<file path="src/rtl/ltm_ui_pkg.sv">
`default_nettype none
//============================================================================
// ltm_ui_pkg : shared types, pixel boundaries and region decode helpers
// Rev 1.0
//============================================================================
package ltm_ui_pkg;

   typedef enum logic [1:0] {
      IDLE   = 2'd0,
      SAMPLE = 2'd1,
      HOLD   = 2'd2
   } state_t;

   typedef logic [2:0] region_t;
   typedef logic [2:0] rgb_code_t;

   localparam logic [9:0] PIX_COL1 = 10'd200;
   localparam logic [9:0] PIX_COL2 = 10'd400;
   localparam logic [9:0] PIX_COL3 = 10'd600;
   localparam logic [9:0] PIX_ROW1 = 10'd240;

   // Region index is row*4+col, i.e. {row, col[1:0]}.
   function automatic region_t touch_region(
      input logic [11:0] x,
      input logic [11:0] y,
      input logic [11:0] t1,
      input logic [11:0] t2,
      input logic [11:0] t3,
      input logic [11:0] ty
   );
      logic [1:0] col;
      logic       row;
      if (x < t1)      col = 2'd0;
      else if (x < t2) col = 2'd1;
      else if (x < t3) col = 2'd2;
      else             col = 2'd3;
      row = (y >= ty);
      return {row, col};
   endfunction

   function automatic region_t pixel_region(
      input logic [9:0] px,
      input logic [9:0] py
   );
      logic [1:0] col;
      logic       row;
      if (px < PIX_COL1)      col = 2'd0;
      else if (px < PIX_COL2) col = 2'd1;
      else if (px < PIX_COL3) col = 2'd2;
      else                    col = 2'd3;
      row = (py >= PIX_ROW1);
      return {row, col};
   endfunction

endpackage
`default_nettype wire

</file>
<file path="src/rtl/tp_region_colour_gen.sv">
`default_nettype none
//============================================================================
// tp_region_colour_gen : per-region colour-code table and registered RGB
// Rev 1.0
//============================================================================
module tp_region_colour_gen
   import ltm_ui_pkg::*;
(
   input  logic       Clock,
   input  logic       Resetn,
   input  logic       i_accept,
   input  region_t    i_acc_region,
   input  logic [9:0] i_pixel_x,
   input  logic [9:0] i_pixel_y,
   output logic [7:0] o_red,
   output logic [7:0] o_green,
   output logic [7:0] o_blue
);

   rgb_code_t r_code [8];
   region_t   w_pix_region;
   rgb_code_t w_code;

   // Each region powers up showing its own index as colour code.
   always_ff @(posedge Clock or negedge Resetn) begin
      if (!Resetn) begin
         for (int i = 0; i < 8; i++) begin
            r_code[i] <= 3'(i);
         end
      end else if (i_accept) begin
         r_code[i_acc_region] <= r_code[i_acc_region] + 3'd1;
      end
   end

   assign w_pix_region = pixel_region(i_pixel_x, i_pixel_y);
   assign w_code       = r_code[w_pix_region];

   always_ff @(posedge Clock or negedge Resetn) begin
      if (!Resetn) begin
         o_red   <= 8'h00;
         o_green <= 8'h00;
         o_blue  <= 8'h00;
      end else begin
         o_red   <= {8{w_code[2]}};
         o_green <= {8{w_code[1]}};
         o_blue  <= {8{w_code[0]}};
      end
   end

endmodule
`default_nettype wire

</file>
<file path="src/rtl/tp_region_controller.sv">
`default_nettype none
//============================================================================
// tp_region_controller : touch debounce, region select and colour-bar control
// Optional: AUTO_REPEAT_EN adds auto-repeat while the pen is held.  Rev 1.0
//============================================================================
module tp_region_controller
   import ltm_ui_pkg::*;
#(
   parameter int          DEBOUNCE_N = 4,
   parameter logic [11:0] X_T1       = 12'h400,
   parameter logic [11:0] X_T2       = 12'h800,
   parameter logic [11:0] X_T3       = 12'hC00,
   parameter logic [11:0] Y_T        = 12'h800
`ifdef AUTO_REPEAT_EN
   ,
   parameter int          REPEAT_N   = 16
`endif
)(
   input  logic        Clock,
   input  logic        Resetn,
   input  logic        Touch_En,
   input  logic        Coord_En,
   input  logic [11:0] X_Coord,
   input  logic [11:0] Y_Coord,
   input  logic [9:0]  Pixel_X,
   input  logic [9:0]  Pixel_Y,
   output logic [7:0]  Red,
   output logic [7:0]  Green,
   output logic [7:0]  Blue,
   output logic        Region_Valid,
   output logic [2:0]  Region_Sel,
   output logic        Busy
);

   localparam logic [3:0] c_DEB = 4'(DEBOUNCE_N);

   state_t     r_state;
   state_t     w_state_nx;
   region_t    r_cand;
   region_t    w_cand_nx;
   logic [3:0] r_cnt;
   logic [3:0] w_cnt_nx;
   region_t    r_region_sel;
   logic       r_region_valid;
   region_t    w_touch_region;
   region_t    w_acc_region;
   logic       w_accept;

`ifdef AUTO_REPEAT_EN
   localparam int                  c_RCNT_W   = $clog2(REPEAT_N + 1);
   localparam logic [c_RCNT_W-1:0] c_REP_LAST = c_RCNT_W'(REPEAT_N - 1);

   logic [c_RCNT_W-1:0] r_rcnt;
   logic [c_RCNT_W-1:0] w_rcnt_nx;
`endif

   assign w_touch_region = touch_region(X_Coord, Y_Coord, X_T1, X_T2, X_T3, Y_T);

   always_ff @(posedge Clock or negedge Resetn) begin
      if (!Resetn) begin
         r_state        <= IDLE;
         r_cand         <= '0;
         r_cnt          <= '0;
         r_region_sel   <= '0;
         r_region_valid <= 1'b0;
`ifdef AUTO_REPEAT_EN
         r_rcnt         <= '0;
`endif
      end else begin
         r_state        <= w_state_nx;
         r_cand         <= w_cand_nx;
         r_cnt          <= w_cnt_nx;
         r_region_valid <= w_accept;
         if (w_accept) begin
            r_region_sel <= w_acc_region;
         end
`ifdef AUTO_REPEAT_EN
         r_rcnt         <= w_rcnt_nx;
`endif
      end
   end

   // Release (Touch_En low) is checked before Coord_En in every busy state.
   always_comb begin
      w_state_nx   = r_state;
      w_cand_nx    = r_cand;
      w_cnt_nx     = r_cnt;
      w_accept     = 1'b0;
      w_acc_region = r_cand;
`ifdef AUTO_REPEAT_EN
      w_rcnt_nx    = r_rcnt;
`endif
      case (r_state)
         IDLE: begin
            if (Coord_En && Touch_En) begin
               w_cand_nx  = w_touch_region;
               w_cnt_nx   = 4'd1;
               w_state_nx = SAMPLE;
            end
         end
         SAMPLE: begin
            if (!Touch_En) begin
               w_cnt_nx   = 4'd0;
               w_state_nx = IDLE;
            end else if (Coord_En) begin
               if (w_touch_region == r_cand) begin
                  if ((r_cnt + 4'd1) == c_DEB) begin
                     w_accept   = 1'b1;
                     w_cnt_nx   = 4'd0;
                     w_state_nx = HOLD;
`ifdef AUTO_REPEAT_EN
                     w_rcnt_nx  = '0;
`endif
                  end else begin
                     w_cnt_nx = r_cnt + 4'd1;
                  end
               end else begin
                  w_cand_nx = w_touch_region;
                  w_cnt_nx  = 4'd1;
               end
            end
         end
         HOLD: begin
            if (!Touch_En) begin
               w_state_nx = IDLE;
`ifdef AUTO_REPEAT_EN
            end else if (Coord_En) begin
               if (w_touch_region == r_region_sel) begin
                  if (r_rcnt == c_REP_LAST) begin
                     w_accept     = 1'b1;
                     w_acc_region = r_region_sel;
                     w_rcnt_nx    = '0;
                  end else begin
                     w_rcnt_nx = r_rcnt + 1'b1;
                  end
               end else begin
                  w_rcnt_nx = '0;
               end
`endif
            end
         end
         default: begin
            w_state_nx = IDLE;
         end
      endcase
   end

   tp_region_colour_gen u_colour_gen (
      .Clock        (Clock),
      .Resetn       (Resetn),
      .i_accept     (w_accept),
      .i_acc_region (w_acc_region),
      .i_pixel_x    (Pixel_X),
      .i_pixel_y    (Pixel_Y),
      .o_red        (Red),
      .o_green      (Green),
      .o_blue       (Blue)
   );

   assign Region_Valid = r_region_valid;
   assign Region_Sel   = r_region_sel;
   assign Busy         = (r_state != IDLE);

endmodule
`default_nettype wire

</file>
<file path="config.mk">
export PLATFORM = asap7
export DESIGN_NAME = tp_region_controller
export DESIGN_NICKNAME = d
export VERILOG_FILES = /design/src/rtl/ltm_ui_pkg.sv /design/src/rtl/tp_region_colour_gen.sv /design/src/rtl/tp_region_controller.sv
export SDC_FILE = /design/constraint.sdc
export NUM_CORES = 1
export LEC_CHECK = 0
export ABC_AREA = 1
export BUFFER_PORTS_ARGS = -buffer_cell BUFx2_ASAP7_75t_R
export CAP_MARGIN = 5
export CORE_UTILIZATION = 50
export CORNER = TC
export CTS_BUF_LIST = BUFx8_ASAP7_75t_R BUFx16f_ASAP7_75t_R
export DETAILED_ROUTE_END_ITERATION = 10
export GPL_TIMING_DRIVEN = 0
export PLACE_DENSITY = 0.75
export SYNTH_ARGS = -nofsm -noshare
export SYNTH_HDL_FRONTEND = slang
export SYNTH_SLANG_ARGS = --single-unit
</file>
<file path="constraint.sdc">
# times in ps, capacitances in fF
create_clock -name Clock -period 460 [get_ports Clock]
set_clock_uncertainty 5 [all_clocks]
set_input_delay 23 -clock Clock [delete_from_list [all_inputs] [get_ports Clock]]
set_output_delay 23 -clock Clock [all_outputs]
set_load 5 [all_outputs]
</file>
==> reports/results.ini, run 1 <==
[timing]
rsz0062_at_grt = false
max_freq_mhz = 2957
worst_pin_slew_ps = 203.5
tns_ps = 0
period_minus_slack_ps = 338.2
setup_slack_ps = 121.8
slew_headroom = 0.3641
finalSetupViolations = 0
final.period_utilization = 0.7353
final_hold_viol_count = 0
finalMaxSlewViolations = 0

[power]
power.density_nw_per_um2 = 7334
p_leak_nw = 42.20
vdd_drop_max_v = 0.002173

[route]
route.detailed.drc = 0
first_pass_iters = 3
wl_um = 885
drt_iter0_drc = 80
wl_per_cell_um = 1.578
viasPerCell = 6.000
ant_nets = 0
vias = 3366

[clock_network]
cts_tree = built
cts.clk_slew.worst_paths_ps = 17
htreeDepth = 2
post-cts-setup-buffers = 0
cts_buffers = 5
root_buffer = BUFx8
numClockSinks = 40
clockBufferDepth = 2
worstSkewPairLatency_ps = 49

[critical_path]
cp_slowest_stage_delay_ps = 85
critPathRequiredTime_ps = 485
crit_path_frequent_cell = NAND2x1
crit_path_top_delay_cell = DFFASRHQNx1
worstSetupPathType = reg -> reg
crit_path_end_kind = register
startpoint_type = register
cp.arrival_ps = 363
cp_max_fo = 10
crit_chain = INVx3, BUFx6f, NAND2x1, NAND3x1, NAND2x1, NOR2x2, XNOR2x2, OAI21x1

[floorplan]
die-area_um2 = 138.7
chipWidth_um = 11.78
rows = 35
coreArea_um2 = 91.85
die_height_um = 11.78
top_level_ports = 77
start_util = 0.5203

[placement]
post-place-ws_ps = 119.2
gp_congestion = 0.5790
port_buffers = 48
hpwl_um = 707.6

[final_layout]
diodes = 0
drive_gt1_frac = 0.2627
final-seq-area_um2 = 15.16
multi_input_area_um2 = 26.89
final_nets = 538
nFillCells = 515
synthToLayoutAreaGrowth_pct = 18.06

[job]
maxCapViolCount = 0

[yosys]
synth.most_common_cell = NAND2x1
ys_types = 33
syn_area_per_cell_um2 = 0.1219
synth_top_area_cell = DFFASRHQNx1
synth_top_cell_area_share = 0.3173
syn_inst = 392
yosys-top-cells-area = DFFASRHQNx1 (32%), NAND2x1 (15%), OAI21x1 (8.8%), NOR2x1 (8.2%), INVx1 (4.8%)
syn_area_um2 = 47.79
synth_seq_cells = 40
netlist_top_cells_count = NAND2x1 (84), INVx1 (52), NOR2x1 (45), DFFASRHQNx1 (40), OAI21x1 (36)
ys_warn_count = 1
yosysSeqAreaShare = 0.3173
async_flop_share = 1.000
synth_flop_cell = DFFASRHQNx1

[global_route]
grt.total_usage = 0.08189
m2_usage = 0.1762
grt_use_m3 = 0.1821
grt_max_degree = 41
grt_util_m4 = 0.02338
grt.busiest_layer = M3
grt_pass1_wl_um = 1473
grt_pass1_vias = 3165
overflow = 0

[status]
status = complete, no violations

[min_path]
hp-class = in -> async

==> area by class of cell <==
class | instances | share of cell area
buffer | 35 | 0.05711
clock buffer | 5 | 0.01550
clock inverter | 3 | 0.003876
inverter | 55 | 0.04393
multi-input combinational | 261 | 0.4765
sequential | 40 | 0.2687
tap | 70 | 0.03618
tie | 40 | 0.03101
timing repair buffer | 52 | 0.06718
==> metrics by stage <==
step / instances / util / instance area (µm²) / hold WS, ps / power (mW)
2_1_floorplan: 431 / - / 49.50 / -8.668 / 0.2991
4_1_cts: 561 / 0.6143 / 56.42 / 2.975 / 0.4154
3_3_place_gp: 549 / 0.5992 / 55.04 / 44.56 / 0.3358
6_report: 561 / 0.6143 / 56.42 / 1.466 / 0.4138
3_5_place_dp: 549 / 0.5992 / 55.04 / 45.02 / 0.3376
5_1_grt: 561 / 0.6143 / 56.42 / 3.539 / 0.4288
==> power by group <==
part           switching [mW]  total, mW  internal, mW  leakage [nW]
clock                  0.0384     0.0780        0.0396          1.42
combinational           0.140      0.219        0.0788          33.5
sequential             0.0141      0.117         0.103          7.23
==> worst max-delay path, delay by kind of cell, from the launching register on <==
kind / cells / cell delay (ps)
AOI/OAI and AO/OA: 1 / 21
xor gates and xnor gates: 1 / 63
DFF: 1 / 85
and+or+nand+nor: 4 / 83
buffers and inverters: 2 / 57
==> flip-flops by register name, indices dropped and copies added, names as in the netlist <==
name / cells
Region_Valid: 1
u_colour_gen.r_code: 24
u_colour_gen.o_green: 1
Region_Sel: 3
r_state: 2
r_cand: 3
u_colour_gen.o_blue: 1
u_colour_gen.o_red: 1
r_cnt: 4
==> cell families after synthesis <==
group | synth area share
simple gates | 0.3676
buf+inv | 0.1193
compound gates | 0.1815
flops | 0.3173
xor+xnor | 0.01342
other cells | 0.0009152
==> final timing paths <==
| kind | from | endpoint | cells past startpoint | slack, ps |
|---|---|---|---|---|
| max reg2reg | r_cand[0] | u_colour_gen.r_code[7] | 8 | 122 |
| max | r_cand[0] | u_colour_gen.r_code[7] | 8 | 122 |
| min in group Clock | Coord_En | r_state[0] | 4 | 4 |
| max in group asynchronous | Resetn | u_colour_gen.r_code[11] | 1 | 355 |
| min | Resetn | r_state[1] | 1 | 1 |
| min reg2reg | u_colour_gen.r_code[18] | u_colour_gen.r_code[18] | 1 | 58 |
==> repair_timing <==
| item | 4_1_cts | 5_1_grt |
|---|---|---|
| gates resized for setup | 0 | 0 |
| hold endpoints to repair | 4 | 0 |
| hold buffers | 4 | 0 |
==> metal layers <==
| metal | wire (µm) | vias to the layer above | share of wire |
|---|---|---|---|
| M3 | 463 | 160 | 0.52 |
| M2 | 327 | 1835 | 0.37 |
| M5 | 9 | 0 | 0.010 |
| M4 | 84 | 12 | 0.095 |
| M1 | - | 1359 | - |
| M6 | 0 | 0 | 0 |
| M7 | 0 | - | 0 |
==> layout by cell type, fill, tap and decap left out, types with 4 or more instances in the layout <==
cell type     n
INVx1        52
BUFx2        79
AND3x1        4
DFFASRHQNx1  40
NAND3x1      10
OA21x2        7
AO21x1       20
NOR2x1       45
BUFx6f        5
OAI21x1      36
OR2x2         4
NAND2x1      84
BUFx8         6
NOR3x1       10
AOI21x1      11
AND2x2        9
TIEHIx1      40
No activity file was read; power rests on OpenSTA's default activity.
==> run 2: changes to the inputs <==
clock period = 346 ps   (was 460 ps; I/O delays follow)
==> reports/results.ini, run 2 (synthesis gave the netlist of run 1 again) <==
[timing]
final_hold_viol_count = 9  ; +9
slew_headroom = 0.3655  ; +0.001433
finalMaxSlewViolations = 0  ; unchanged
rsz0062_at_grt = false
finalSetupViolations = 0  ; unchanged
holdWs_ps = -4.713  ; -6.179 ps
tns_ps = 0  ; unchanged
final.period_utilization = 0.9490  ; +0.2137
worst_pin_slew_ps = 203.0  ; -0.4585 ps
max_freq_mhz = 3045  ; +3.0%
period_minus_slack_ps = 328.4  ; -9.872 ps

[final_layout]
final_nets = 541  ; +0.56%
layout_common_cells = NAND2x1 (84), BUFx2 (80), INVx1 (52)
drive_gt1_frac = 0.2672  ; +0.004477
reg_top3 = u_colour_gen.r_code: 24 flops, r_cnt: 4 flops
synthToLayoutAreaGrowth_pct = 18.58
nFillCells = 513  ; -0.39%
final-seq-area_um2 = 15.16  ; unchanged
largest_reg_flops = 24  ; unchanged
layout_commonest_cell = NAND2x1
stdcell_count = 564  ; +0.53%
multi_input_area_um2 = 26.89  ; unchanged
regMostFlops = u_colour_gen.r_code
diodes = 0  ; unchanged

[power]
vdd_drop_max_v = 0.003164  ; +46%
clock_power_share = 0.188  ; about the same
p_comb_frac = 0.531  ; +0.002
p_leak_nw = 42.48  ; +0.68%
power.density_nw_per_um2 = 9755  ; +33%
internal_power_mw = 0.2960  ; +34%
p_sw_frac = 0.4646  ; -0.0006770
p_sw_mw = 0.2568  ; +33%
seqPwrFrac = 0.281  ; -0.002

[route]
viasPerCell = 5.913  ; -1.4%
first_pass_iters = 4  ; +1
wl_per_cell_um = 1.578  ; about the same
wl_um = 890  ; +0.56%
drt_iter0_drc = 74  ; -7.5%
ant_nets = 0  ; unchanged
route.detailed.drc = 0  ; unchanged
vias = 3335  ; -0.92%

[status]
status = finished with violations
violations = negative hold slack

[clock_network]
clockBufferDepth = 2  ; unchanged
worstSkewPairLatency_ps = 49  ; about the same
cts_buffers = 5  ; unchanged
cts.clk_slew.worst_paths_ps = 17  ; about the same
root_buffer = BUFx8
cts_tree = built
htreeDepth = 2  ; unchanged
numClockSinks = 40  ; unchanged

[global_route]
grt_util_m4 = 0.02338  ; unchanged
grt_pass1_wl_um = 1474  ; about the same
grt_max_degree = 41  ; unchanged
overflow = 0  ; unchanged
m2_usage = 0.1762  ; unchanged
grt.total_usage = 0.08199  ; +0.0001028
grt_use_m3 = 0.1826  ; +0.0004480
grt.busiest_layer = M3
grt_pass1_vias = 3165  ; unchanged

[critical_path]
cp.arrival_ps = 353  ; -10 ps
worstSetupPathType = reg -> reg
cp_max_fo = 10  ; unchanged
crit-reg2reg-launch = r_cand[0]
critPathRequiredTime_ps = 371  ; -114 ps
reg2regPathDepth = 8  ; unchanged
r2r_slack_ps = 18  ; -104 ps
startpoint_type = register
r2r-end = u_colour_gen.r_code[7]
crit_path_end_kind = register

[placement]
port_buffers = 48  ; unchanged
hpwl_um = 707.6  ; unchanged
dp_cells = 549  ; unchanged
gp_congestion = 0.5790  ; unchanged

[job]
maxCapViolCount = 0  ; unchanged

[floorplan]
rows = 35  ; unchanged
die_height_um = 11.78  ; unchanged
chipWidth_um = 11.78  ; unchanged
coreArea_um2 = 91.85  ; unchanged
top_level_ports = 77  ; unchanged
die-area_um2 = 138.7  ; unchanged
start_util = 0.5203  ; unchanged

[min_path]
hp-class = in -> async

run 2: cell types whose count changed in the layout (fill, tap and decap cells not counted), sizes merged:
cell	delta
BUF	+3
run 2: power by group through the flow:
stage	registers [mW]	logic, mW	clock network, mW
floorplan	0.156	0.242	0
global placement	0.158	0.288	0
global route	0.157	0.306	0.109
finish	0.155	0.293	0.104
detailed placement	0.159	0.290	0
CTS	0.156	0.292	0.105
run 2: worst max-delay path: stages, from the launching register on:
cell         delay, ps
DFFASRHQNx1         78
INVx3               26
BUFx6f              28
NAND2x1             13
NAND3x1             18
NAND2x1             16
NOR2x2              36
XNOR2x2             63
OAI21x1             21
run 2: area by class of cell:
| type | instances | area share |
|---|---|---|
| tap | 70 | 0.03602 |
| buffer | 35 | 0.05686 |
| inverter | 55 | 0.04374 |
| timing repair buffer | 55 | 0.07126 |
| tie | 40 | 0.03087 |
| clock inverter | 3 | 0.003859 |
| sequential | 40 | 0.2676 |
| multi-input combinational | 261 | 0.4744 |
| clock buffer | 5 | 0.01544 |
run 2: worst max-delay path by stage:
stage / start / endpoint / slack [ps] / depth (start not counted)
detailed placement: r_cand[0] / u_colour_gen.r_code[7] / 5 / 8
global route: r_cand[1] / u_colour_gen.r_code[10] / 4 / 8
CTS: r_cand[0] / u_colour_gen.r_code[7] / 8 / 8
floorplan: r_cand[0] / u_colour_gen.r_code[10] / 34 / 8
finish: r_cand[0] / u_colour_gen.r_code[7] / 18 / 8
global placement: r_cand[0] / u_colour_gen.r_code[7] / 5 / 8
run 2: what timing repair did:
item / CTS / global route
hold buffers: 5 / 0
endpoints found under the setup margin: 0 / 4
hold endpoints to repair: 5 / 0
setup buffers: 0 / 2
resized for setup: 0 / 0
run 2: metal layers:
layer  vias up  part of all wire  wire (µm)
M5           0             0.010          9
M4          10             0.090         80
M3         154              0.52        465
M1        1365                 -          -
M7           -                 0          0
M6           0                 0          0
M2        1806              0.38        334
run 2: per-stage QoR:
stage | hold slack (ps) | util | instance area, µm² | power [mW] | setup slack (ps)
finish | -4.713 | 0.6170 | 56.67 | 0.5528 | 17.64
global placement | 38.86 | 0.5992 | 55.04 | 0.4464 | 5.033
global route | 2.915 | 0.6170 | 56.67 | 0.5723 | 4.142
CTS | 1.520 | 0.6151 | 56.50 | 0.5524 | 8.158
floorplan | -14.37 | - | 49.50 | 0.3977 | 34.14
detailed placement | 39.32 | 0.5992 | 55.04 | 0.4488 | 5.175
